$ cat src/rtl/pwm_demod_pkg.sv
// pwm_demod_pkg: shared FSM state type and frame constants for the PWM demodulator
package pwm_demod_pkg;
    localparam int DEF_WIDTH  = 8;
    localparam int FRAME_LEN  = 1 << DEF_WIDTH;
    localparam int SAMPLE_MAX = FRAME_LEN - 1;
    typedef enum logic {IDLE, RUN} state_e;
endpackage

$ cat src/rtl/pwm_win_stats.sv
// pwm_win_stats: running min/max over a window of samples, publishing min/max/pp per window
module pwm_win_stats
    import pwm_demod_pkg::*;
#(
    parameter int WIDTH      = DEF_WIDTH,
    parameter int WIN_FRAMES = 64
) (
    input  logic             clk,
    input  logic             rst,
    input  logic             clr_i,
    input  logic [WIDTH-1:0] sample_i,
    input  logic             valid_i,
    output logic [WIDTH-1:0] win_max_o,
    output logic [WIDTH-1:0] win_min_o,
    output logic [WIDTH-1:0] win_pp_o,
    output logic             stats_valid_o
);
    localparam int CW = $clog2(WIN_FRAMES);
    logic [CW-1:0] cnt_q;
    logic [WIDTH-1:0] max_q, min_q, max_n, min_n;
    logic first, last;
    assign first = (cnt_q == '0);
    assign last  = (cnt_q == CW'(WIN_FRAMES - 1));
    assign max_n = (first || sample_i > max_q) ? sample_i : max_q;
    assign min_n = (first || sample_i < min_q) ? sample_i : min_q;
    always_ff @(posedge clk) begin
        if (rst) begin
            cnt_q         <= '0;
            max_q         <= '0;
            min_q         <= '0;
            win_max_o     <= '0;
            win_min_o     <= '0;
            win_pp_o      <= '0;
            stats_valid_o <= 1'b0;
        end else begin
            stats_valid_o <= valid_i & last & ~clr_i;
            if (clr_i) begin
                cnt_q <= '0;
            end else if (valid_i) begin
                max_q <= max_n;
                min_q <= min_n;
                cnt_q <= last ? '0 : cnt_q + 1'b1;
                if (last) begin
                    win_max_o <= max_n;
                    win_min_o <= min_n;
                    win_pp_o  <= max_n - min_n;
                end
            end
        end
    end
endmodule

$ cat src/rtl/pwm_demod.sv
// pwm_demod: recovers one sample per PWM frame by counting high cycles, with windowed statistics
module pwm_demod
    import pwm_demod_pkg::*;
#(
    parameter int WIDTH       = DEF_WIDTH,
    parameter int SYNC_STAGES = 2,
    parameter int WIN_FRAMES  = 64
) (
    input  logic             clk,
    input  logic             rst,
    input  logic             pwm_in,
    output logic [WIDTH-1:0] sample,
    output logic             sample_valid,
    output logic             locked,
    output logic             lock_lost,
    output logic [WIDTH-1:0] win_max,
    output logic [WIDTH-1:0] win_min,
    output logic [WIDTH-1:0] win_pp,
    output logic             stats_valid
);
    logic [SYNC_STAGES-1:0] sync_q;
    logic prev_q, mis_q, sample_valid_q, lock_lost_q;
    state_e state_q;
    logic [WIDTH-1:0] pos_q, sample_q, sample_d;
    logic [WIDTH:0] hc_q, hc_tot;
    logic pwm_s, rise, frame_end, mis_now, emit, drop;

    assign pwm_s     = sync_q[SYNC_STAGES-1];
    assign rise      = pwm_s & ~prev_q;
    assign hc_tot    = hc_q + {{WIDTH{1'b0}}, pwm_s};
    assign frame_end = (state_q == RUN) && (pos_q == '1);
    assign mis_now   = mis_q | (rise && pos_q != '0);
    assign emit      = frame_end & ~mis_now;
    assign drop      = frame_end & mis_now;
    // an all-high frame counts 2^WIDTH and saturates to the top code
    assign sample_d  = emit ? (hc_tot[WIDTH] ? {WIDTH{1'b1}} : hc_tot[WIDTH-1:0]) : sample_q;

    always_ff @(posedge clk) begin
        if (rst) begin
            sync_q         <= '0;
            prev_q         <= 1'b0;
            state_q        <= IDLE;
            pos_q          <= '0;
            hc_q           <= '0;
            mis_q          <= 1'b0;
            sample_q       <= '0;
            sample_valid_q <= 1'b0;
            lock_lost_q    <= 1'b0;
        end else begin
            sync_q         <= {sync_q[SYNC_STAGES-2:0], pwm_in};
            prev_q         <= pwm_s;
            sample_q       <= sample_d;
            sample_valid_q <= emit;
            lock_lost_q    <= drop;
            if (state_q == IDLE) begin
                if (rise) begin
                    state_q <= RUN;
                    pos_q   <= WIDTH'(1);
                    hc_q    <= (WIDTH + 1)'(1);
                    mis_q   <= 1'b0;
                end
            end else begin
                pos_q <= pos_q + 1'b1;
                hc_q  <= frame_end ? '0 : hc_tot;
                mis_q <= frame_end ? 1'b0 : mis_now;
                if (drop) state_q <= IDLE;
            end
        end
    end

    assign sample       = sample_q;
    assign sample_valid = sample_valid_q;
    assign lock_lost    = lock_lost_q;
    assign locked       = (state_q == RUN);

    pwm_win_stats #(.WIDTH(WIDTH), .WIN_FRAMES(WIN_FRAMES)) u_stats (
        .clk           (clk),
        .rst           (rst),
        .clr_i         (drop),
        .sample_i      (sample_d),
        .valid_i       (emit),
        .win_max_o     (win_max),
        .win_min_o     (win_min),
        .win_pp_o      (win_pp),
        .stats_valid_o (stats_valid)
    );
endmodule

$ cat config.mk
export PLATFORM = asap7
export DESIGN_NAME = pwm_demod
export DESIGN_NICKNAME = d
export VERILOG_FILES = /design/src/rtl/pwm_demod_pkg.sv /design/src/rtl/pwm_win_stats.sv /design/src/rtl/pwm_demod.sv
export SDC_FILE = /design/constraint.sdc
export NUM_CORES = 1
export LEC_CHECK = 0
export BUFFER_PORTS_ARGS = -buffer_cell BUFx2_ASAP7_75t_R
export CORE_ASPECT_RATIO = 1.2
export CORE_MARGIN = 1.2
export CORE_UTILIZATION = 45
export CORNER = BC
export CTS_CLUSTER_DIAMETER = 8
export CTS_CLUSTER_SIZE = 20
export DETAILED_ROUTE_END_ITERATION = 7
export GPL_ROUTABILITY_DRIVEN = 0
export PLACE_DENSITY = 0.7
export SYNTH_ARGS = -nofsm -noshare
export SYNTH_HDL_FRONTEND = slang
export SYNTH_HIERARCHICAL = 1
export SYNTH_MINIMUM_KEEP_SIZE = 0
export SYNTH_SLANG_ARGS = --single-unit
$ cat constraint.sdc
# times in ps, capacitances in fF
create_clock -name clk -period 440 [get_ports clk]
set_clock_uncertainty 10 [all_clocks]
set_input_delay 22 -clock clk [delete_from_list [all_inputs] [get_ports clk]]
set_output_delay 22 -clock clk [all_outputs]
set_load 2 [all_outputs]
==> run metrics, run 1 <==
Starting Density=0.461; fin crit share=0.987; slew margin rel.=0.611; xor and xnor area share after synthesis=0.0485; Clk Latency, worst-skew pair=49 ps; sequential area share after synthesis=0.311; crit-path cells=OR5x1 -> OR4x1 -> OR3x2 -> AO22x2 -> AND2x2 -> OR5x2 -> AO21x1 -> OA211x2 -> OAI21x1 -> OA211x2 -> AO221x2 -> OA31x2 -> AO31x2; initial drt markers=102; die width=14.1 um; main flop type after synthesis=DFFHQNx1; Final setup viols=0; H-tree depth=3; Worst path slowest cell=OR5x2; largest net degree at the start of global routing=30; final setup TNS=0 ps; Max clock buf depth=2; Worst Max-Slew Pin Slew=124 ps; complex-gate fraction of the synthesized area=0.302; largest family of logic cells by synthesized area=compound AO/OA/AOI/OAI gates; CP max FO=9; Startpoint Class=flop; Top Family by Delay on Critical Path=compound AO/OA/AOI/OAI gates; vias in the first global route=5,208; post-synth top area cell=DFFHQNx1; DR WL/cell=1.90 um; maximum VDD drop=2.09 mV; Peak Freq=2300 MHz; TritonCTS buffer count=9; core area=161 um^2; Ys Warns=33; CP Class=flop to flop; LEAKAGE=65.3 nW; Post-Layout Cell Count=787; Finished Core Util=0.537; post-route ant nets=0; post-synthesis adder-cell area fraction=0.0134; # Max-Cap Violations=0; io pins=39; FF-to-FF Start=pos_q[0]$_SDFFE_PP0P_; DR DRC count=0; hold depth=2; Post-Route WL=1490 um; worst reg2reg setup slack=6 ps; TritonCTS clock tree=done; mapped cell area=74.0 um^2; share of flip-flops with an asynchronous set or reset=0; Final nets=684; first drt pass iteration count=4; Req. time, crit path=471 ps; most frequent CP cell=OA211x2; PortBufs=38; worst hold slack=2.08 ps; Mapped Cells=581; Ant. Diodes=0; Avg Cell Area, Syn=0.127 um^2; Simple-Gate Fraction of Synth Area=0.233; RSZ-0062 raised after global routing=yes; Tmin final=434 ps; post-synth top area share=0.311; main area contributors after synthesis=DFFHQNx1 31%, OA211x2 6.0%, NAND2x1 5.1%; vias=5,602; max incr delay on CP=45 ps; first-pass GRT wire length=2410 um; final setup margin=5.86 ps; die area=232 um^2; die height=16.5 um; clk sink count=79; number of synthesized register bits=79; Power Dens Cells=5650 mW/mm^2; DP HPWL=1140 um; most frequent cell after synthesis=DFFHQNx1; Worst Path Buf+Inv=0; Final Hold Viols=0; total gr overflow=0; Syn Nets=585; Hold WC Path Type=primary input to flop; Via density=7.12; Row Count=51; hold path start=rst; CTS Root Cell=BUFx4; max-slew violations=0; CTS clk-pin slew, worst paths=21 ps; # placed instances=749; Netlist cell types=48; most frequent cells after synthesis=79 x DFFHQNx1, 69 x INVx1, 43 x NAND2x1; setup slack at placement=-4.25 ps; capture point of the worst reg-to-reg path=u_stats/win_pp_o[7]$_SDFFE_PP0P_; gr usage total=0.0793; WHS Endpoint=pos_q[2]$_SDFFE_PP0P_; layout cell share with drive strength beyond 1=0.439; Critical Path Sink Type=flop; Syn-to-layout area delta=16.4%; R2R depth=13; run status=finished, final reports clean; Arr. time, crit path=465 ps
==> stage by stage <==
step           instance area, um^2  power (W)
5_1_grt                       86.2   0.000497
4_1_cts                       84.5   0.000489
2_1_floorplan                 74.1   0.000303
3_3_place_gp                  82.3   0.000305
3_5_place_dp                  82.3   0.000306
6_report                      86.2   0.000487
==> report_power, final <==
part           total (W)  internal, W  leakage (nW)  switching (W)
sequential      0.000272     0.000270          13.1     0.00000117
combinational  0.0000244   0.00000903          50.7      0.0000153
clock           0.000191    0.0000903          1.46       0.000101
==> layout make-up <==
type,instances,area (um^2)
tap,102,2.97
clock inverter,3,0.292
inverter,69,3.02
sequential,79,23.1
clock buffer,13,1.53
timing repair buffer,129,11.0
multi-input combinational,392,44.3
fill,834,74.4
==> cells in the final DEF (no fill, tap or decap), types with 6 or more instances in the layout <==
cell type	n
AO32x1	7
BUFx2	43
OA21x2	29
DFFHQNx1	78
MAJx2	6
OR4x2	7
NOR3x1	6
NOR2x1	18
INVx1	69
BUFx4	9
NAND2x1	43
XNOR2x2	10
OR2x2	9
AND3x1	19
BUFx3	83
OR4x1	11
AND2x2	22
AOI21x1	15
OAI21x1	24
OA211x2	38
AO21x1	28
OR3x1	18
XOR2x2	8
AOI211x1	16
==> layer usage <==
layer	wire (um)	GRT usage
M7	0	0
M2	549	0.161
M5	31	0.0182
M4	94	0.0210
M3	817	0.181
M6	0	0
==> how the worst max path moves through the flow <==
stage / startpoint / endpoint / slack, ps / cells after the start
3_5_place_dp: pos_q[2]$_SDFFE_PP0P_ / u_stats/win_pp_o[7]$_SDFFE_PP0P_ / -4 / 13
6_report: pos_q[0]$_SDFFE_PP0P_ / u_stats/win_pp_o[7]$_SDFFE_PP0P_ / 6 / 13
3_3_place_gp: pos_q[2]$_SDFFE_PP0P_ / u_stats/win_pp_o[7]$_SDFFE_PP0P_ / 1 / 15
4_1_cts: pos_q[4]$_SDFFE_PP0P_ / u_stats/win_pp_o[7]$_SDFFE_PP0P_ / 3 / 13
5_1_grt: pos_q[0]$_SDFFE_PP0P_ / u_stats/win_pp_o[4]$_SDFFE_PP0P_ / -4 / 16
2_1_floorplan: pos_q[3]$_SDFFE_PP0P_ / u_stats/win_pp_o[4]$_SDFFE_PP0P_ / -46 / 18
==> flip-flops by register name, summed over array words and instances, names as in the netlist <==
name	flops
u_stats/win_max_o	8
u_stats/max_q	8
lock_lost	1
sample	8
sync_q	2
u_stats/cnt_q	6
sample_valid	1
pos_q	8
locked	1
u_stats/win_min_o	8
mis_q	1
hc_q	9
prev_q	1
u_stats/min_q	8
u_stats/win_pp_o	8
u_stats/stats_valid_o	1
==> cell families (layout without fill, tap and decap cells) <==
logic type | count (synthesis) | after routing
buffers and inverters | 110 | 214
flip-flops | 79 | 79
XOR/XNOR | 22 | 22
AO/OA/AOI/OAI | 185 | 185
adder cells (fa/ha/maj) | 7 | 7
AND/OR/NAND/NOR | 178 | 178
==> repair_timing <==
item | 4_1_cts | 5_1_grt
resized for setup | 0 | 7
hold endpoints to repair | 1 | 0
hold buffers | 3 | 0
setup endpoints to repair | 2 | 5
pin swaps | 0 | 24
setup buffers | 2 | 17
Note: power is estimated with default switching activity, not from simulation.
==> run 2: changes to the inputs <==
--- a/config.mk
+++ b/config.mk
@@ -14,7 +14,7 @@
 export CTS_CLUSTER_SIZE = 20
 export DETAILED_ROUTE_END_ITERATION = 7
 export GPL_ROUTABILITY_DRIVEN = 0
-export PLACE_DENSITY = 0.7
+export PLACE_DENSITY = 0.67
 export SYNTH_ARGS = -nofsm -noshare
 export SYNTH_HDL_FRONTEND = slang
 export SYNTH_HIERARCHICAL = 1
==> constraint.sdc (replaced) <==
# times in ps, capacitances in fF
create_clock -name clk -period 505 [get_ports clk]
set_clock_uncertainty 10 [all_clocks]
set_input_delay 25.25 -clock clk [delete_from_list [all_inputs] [get_ports clk]]
set_output_delay 25.25 -clock clk [all_outputs]
set_load 2 [all_outputs]
==> run metrics, run 2 (synthesis gave the netlist of run 1 again) <==
run status=finished, final reports clean; slew margin rel.=0.493 (-0.118); Worst path slowest cell=OR5x1; gr usage total=0.0775 (-0.00184); Max clock buf depth=2 (unchanged); vias=5,246 (-6.4%); RSZ-0062 raised after global routing=no; most frequent cells in the layout=79 x DFFHQNx1, 69 x INVx1, 43 x NAND2x1, 42 x BUFx2, 38 x OA211x2; internal power=0.000364 W (-1.5%); Tmin final=484 ps (+49.6 ps); max-slew violations=0 (unchanged); Starting Density=0.461 (unchanged); largest net degree at the start of global routing=37 (+23%); TritonCTS clock tree=done; fin crit share=0.958 (-0.0288); TritonCTS buffer count=9 (unchanged); post-CTS sizing=0 (unchanged); H-tree depth=3 (unchanged); clock network fraction of total power=0.452 (+0.060); Clk Latency, worst-skew pair=48 ps (about the same); DR WL/cell=2.04 um (+7.3%); PortBufs=38 (unchanged); vias in the first global route=4,903 (-5.9%); Row Count=51 (unchanged); Final Hold Viols=0 (unchanged); Post-Route WL=1440 um (-3.3%); commonest non-fill, non-tap cell in the layout=DFFHQNx1; CTS Root Cell=BUFx4; Startpoint Class=flop; DP HPWL=1060 um (-6.9%); io pins=39 (unchanged); final setup TNS=0 ps (unchanged); Arr. time, crit path=515 ps (+50 ps); maximum VDD drop=2.13 mV (+2.1%); combinational power share=0.040 (-0.010); most frequent CP cell=OA211x2; layout cell share with drive strength beyond 1=0.354 (-0.0852); Peak Freq=2070 MHz (-10%); max FFs per register=9 (unchanged); total gr overflow=0 (unchanged); switching part of the total power=0.220 (-0.0207); DR DRC count=0 (unchanged); max incr delay on CP=65 ps (+20 ps); crit-path cells=OR5x1 -> NOR2x1 -> NOR3x1 -> AO22x2 -> XNOR2x1 -> OR5x2 -> AO21x1 -> OA211x2 -> OAI21x1 -> OA211x2 -> AO221x1 -> OA31x2 -> AO31x2; die width=14.1 um (unchanged); Final nets=606 (-11%); Req. time, crit path=536 ps (+65 ps); die area=232 um^2 (unchanged); Via density=7.40 (+3.9%); worst hold slack=6.41 ps (+4.33 ps); Sequential Power Share=0.508 (-0.050); first-pass GRT wire length=2330 um (-3.4%); Hold WC Path Type=primary input to flop; Worst Max-Slew Pin Slew=162 ps (+37.7 ps); post-route ant nets=0 (unchanged); CP max FO=13 (+4); clk sink count=79 (unchanged); Final setup viols=0 (unchanged); # Max-Cap Violations=0 (unchanged); initial drt markers=127 (+25%); sw power=0.000103 W (-12%); first drt pass iteration count=4 (unchanged); LEAKAGE=55.1 nW (-16%); CP Class=flop to flop; Ant. Diodes=0 (unchanged); Syn-to-layout area delta=7.44%; Critical Path Sink Type=flop; CTS clk-pin slew, worst paths=19 ps (about the same); core area=161 um^2 (unchanged); Power Dens Cells=5870 mW/mm^2 (+3.9%); largest register by flop count=hc_q; die height=16.5 um (unchanged)
[run 2: metal layers]
metal  up-vias  routed length [um]  global-route usage
M3         218                 781               0.172
M2        2901                 537               0.161
M5           0                  40              0.0248
M1        2089                   -                   -
M4          38                  84              0.0152
M7           -                   0                   0
M6           0                   0                   0
[run 2: layout make-up]
type                            instances  area (um^2)
Fill cell                             834         81.1
Multi-Input combinational cell        392         44.2
Sequential cell                        79         23.0
Timing Repair Buffer                   51         3.86
Inverter                               69         3.02
Tap cell                              102         2.97
Clock buffer                           15         2.33
Clock inverter                          1        0.117
[run 2: repair_timing]
action	CTS	global route
endpoints found under the hold margin	1	0
hold buffers	3	0
setup buffers	0	0
[run 2: worst max-delay path: cells and delay by family, from the launching register on]
kind | cells | cell delay, ps
flip-flops | 1 | 53
XOR/XNOR | 1 | 19
AND/OR/NAND/NOR | 4 | 168
AO/OA/AOI/OAI | 8 | 220
[run 2: worst paths after layout]
check	from	to	slack [ps]	cells after the start
max	hc_q[0]$_SDFFE_PP0P_	u_stats/win_pp_o[7]$_SDFFE_PP0P_	21	13
min	rst	pos_q[1]$_SDFFE_PP0P_	6	2
min reg2reg	sync_q[0]$_SDFF_PP0_	sync_q[1]$_SDFF_PP0_	23	1
max reg2reg	hc_q[0]$_SDFFE_PP0P_	u_stats/win_pp_o[7]$_SDFFE_PP0P_	21	13
[run 2: per-stage QoR]
stage	cell area (um^2)	utilization	total power (W)	std cells	setup WS (ps)
floorplan	74.0	-	0.000264	581	17.7
global placement	76.9	0.479	0.000265	690	25.1
detailed placement	76.9	0.479	0.000265	690	20.5
CTS	79.5	0.495	0.000469	709	24.5
global route	79.5	0.495	0.000477	709	5.53
finish	79.5	0.495	0.000467	709	21.3
[run 2: power by group through the flow]
stage | Clock, W | Sequential (W) | Combinational (W)
floorplan | 0 | 0.000246 | 0.0000180
global placement | 0 | 0.000247 | 0.0000179
detailed placement | 0 | 0.000247 | 0.0000181
CTS | 0.000213 | 0.000237 | 0.0000186
global route | 0.000220 | 0.000237 | 0.0000194
finish | 0.000211 | 0.000237 | 0.0000186
==> run 3: changes to the inputs <==
--- a/config.mk
+++ b/config.mk
@@ -14,7 +14,7 @@
 export CTS_CLUSTER_SIZE = 20
 export DETAILED_ROUTE_END_ITERATION = 7
 export GPL_ROUTABILITY_DRIVEN = 0
-export PLACE_DENSITY = 0.67
+export PLACE_DENSITY = 0.63
 export SYNTH_ARGS = -nofsm -noshare
 export SYNTH_HDL_FRONTEND = slang
 export SYNTH_HIERARCHICAL = 1
==> run metrics, run 3 (synthesis gave the netlist of run 1 again) <==
clock network fraction of total power=0.410 (-0.042); Critical Path Sink Type=flop; Final Cell Area=79.8 um^2 (+0.27%); CTS clk-pin slew, worst paths=19 ps (about the same); initial drt markers=153 (+20%); post-CTS setup buffer count=0 (unchanged); Final nets=613 (+1.2%); DR DRC count=0 (unchanged); CTS Root Cell=BUFx4; largest net degree at the start of global routing=37 (unchanged); M3 wire length=796 um (+1.9%); Via density=7.35 (-0.62%); die area=232 um^2 (unchanged); DP Area=77.5 um^2 (+0.87%); vias in the first global route=4,829 (-1.5%); final setup TNS=0 ps (unchanged); CP max FO=7 (-6); run status=finished, final reports clean; layout cell share with drive strength beyond 1=0.362 (+0.00736); post-route ant nets=0 (unchanged); vias=5,265 (+0.36%); gr usage total=0.0787 (+0.00121); Row Count=51 (unchanged); Worst Max-Slew Pin Slew=165 ps (+2.86 ps); area of the multi-input gates=44.2 um^2 (unchanged); TritonCTS clock tree=done; sw power=0.0000975 W (-5.1%); switching part of the total power=0.224 (+0.00385); first drt pass iteration count=4 (unchanged); Final Hold Viols=0 (unchanged); RSZ-0062 raised after global routing=no; PortBufs=38 (unchanged); Final setup viols=0 (unchanged); total gr overflow=0 (unchanged); most frequent cells in the layout=79 x DFFHQNx1, 69 x INVx1, 44 x BUFx2, 43 x NAND2x1, 38 x OA211x2; Ant. Diodes=0 (unchanged); Tmin final=478 ps (-6.05 ps); io pins=39 (unchanged); Hold WC Path Type=primary input to flop; M4 Wirelength=94 um (+12%); core area=161 um^2 (unchanged); commonest non-fill, non-tap cell in the layout=DFFHQNx1; internal power=0.000338 W (-7.2%); clk sink count=79 (unchanged); TritonCTS buffer count=9 (unchanged); Filler cells=841 (+0.84%); largest register by flop count=hc_q; Syn-to-layout area delta=7.74%; first-pass GRT wire length=2350 um (+0.86%); max-slew violations=0 (unchanged); Storage cell area=23.0 um^2 (unchanged); max FFs per register=9 (unchanged); # Max-Cap Violations=0 (unchanged); Max clock buf depth=2 (unchanged); CP Class=flop to flop; Startpoint Class=flop; Sequential Power Share=0.544 (+0.036); Power Dens Cells=5460 mW/mm^2 (-7.0%); DR WL/cell=2.05 um (+0.74%); LEAKAGE=55.7 nW (+1.1%); DP HPWL=1100 um (+3.0%); Peak Freq=2090 MHz (+1.3%); die width=14.1 um (unchanged); H-tree depth=3 (unchanged); combinational power share=0.046 (+0.006); Starting Density=0.461 (unchanged); Clk Latency, worst-skew pair=50 ps (about the same); WL M2=554 um (+3.2%); fin crit share=0.946 (-0.0120); die height=16.5 um (unchanged); slew margin rel.=0.484 (-0.00893); Post-Route WL=1470 um (+1.7%); Arr. time, crit path=515 ps (about the same); maximum VDD drop=1.64 mV (-23%); Req. time, crit path=542 ps (+6 ps)
==> run 3: cell types whose count changed in the layout (fill, tap and decap cells not counted) <==
| cell | change |
|---|---|
| BUFx24 | -1 |
| BUFx4f | -1 |
| INVx6 | -1 |
| INVx3 | +1 |
| BUFx2 | +2 |
| BUFx3 | +6 |
| BUFx6f | +1 |
==> run 3: routing by layer <==
metal	part of all wire	up-vias	GRT usage
M2	0.38	2907	0.161
M1	-	2106	-
M5	0.016	0	0.0167
M4	0.064	27	0.0229
M3	0.54	225	0.177
M6	0	0	0
M7	0	-	0
==> run 3: timing repair <==
item	4_1_cts	5_1_grt
resized for setup	0	0
setup endpoints to repair	0	0
hold buffers	3	0
endpoints found under the hold margin	1	0
==> run 3: critical path, cell delays in order, from the launching register on <==
cell	delay, ps
DFFHQNx1	53
OR5x1	44
OR4x1	40
OR3x1	30
AO22x2	32
XNOR2x1	19
OR5x2	48
AOI211x1	17
OR3x2	19
AOI211x1	33
FAx1	35
MAJx2	27
MAJx2	18
XNOR2x2	24
OA211x2	21
==> run 3: layout make-up <==
cell class              instances  share of cell area
multi-input cells             392               0.554
flip-flops and latches         79               0.289
repair buffers                 58              0.0569
well taps                     102              0.0373
clock buffers                  15              0.0241
clock inverters                 1            0.000914
inverters                      69              0.0378
==> run 3: power by group through the flow <==
stage	registers [W]	logic, W	clock network [W]
5_1_grt	0.000237	0.0000210	0.000188
2_1_floorplan	0.000246	0.0000180	0
4_1_cts	0.000237	0.0000201	0.000182
3_3_place_gp	0.000246	0.0000195	0
6_report	0.000237	0.0000201	0.000179
3_5_place_dp	0.000246	0.0000196	0
==> run 3: worst paths after layout <==
kind                              start                          endpoint  slack [ps]  cells after the start
setup / recovery  pos_q[1]$_SDFFE_PP0P_  u_stats/win_pp_o[4]$_SDFFE_PP0P_          27                     14
hold reg to reg    sync_q[0]$_SDFF_PP0_              sync_q[1]$_SDFF_PP0_          23                      1
hold / removal                      rst                 prev_q$_SDFF_PP0_           5                      2
setup reg to reg  pos_q[1]$_SDFFE_PP0P_  u_stats/win_pp_o[4]$_SDFFE_PP0P_          27                     14
==> run 3: metrics by stage <==
step	setup slack, ps	util	hold slack, ps	power [W]	std cells
finish	27.3	0.497	5.37	0.000436	716
global route	15.0	0.497	4.92	0.000446	716
CTS	30.3	0.497	3.63	0.000439	716
detailed placement	25.4	0.483	24.1	0.000266	697
global placement	31.2	0.483	24.0	0.000266	697
floorplan	17.7	-	17.4	0.000264	581
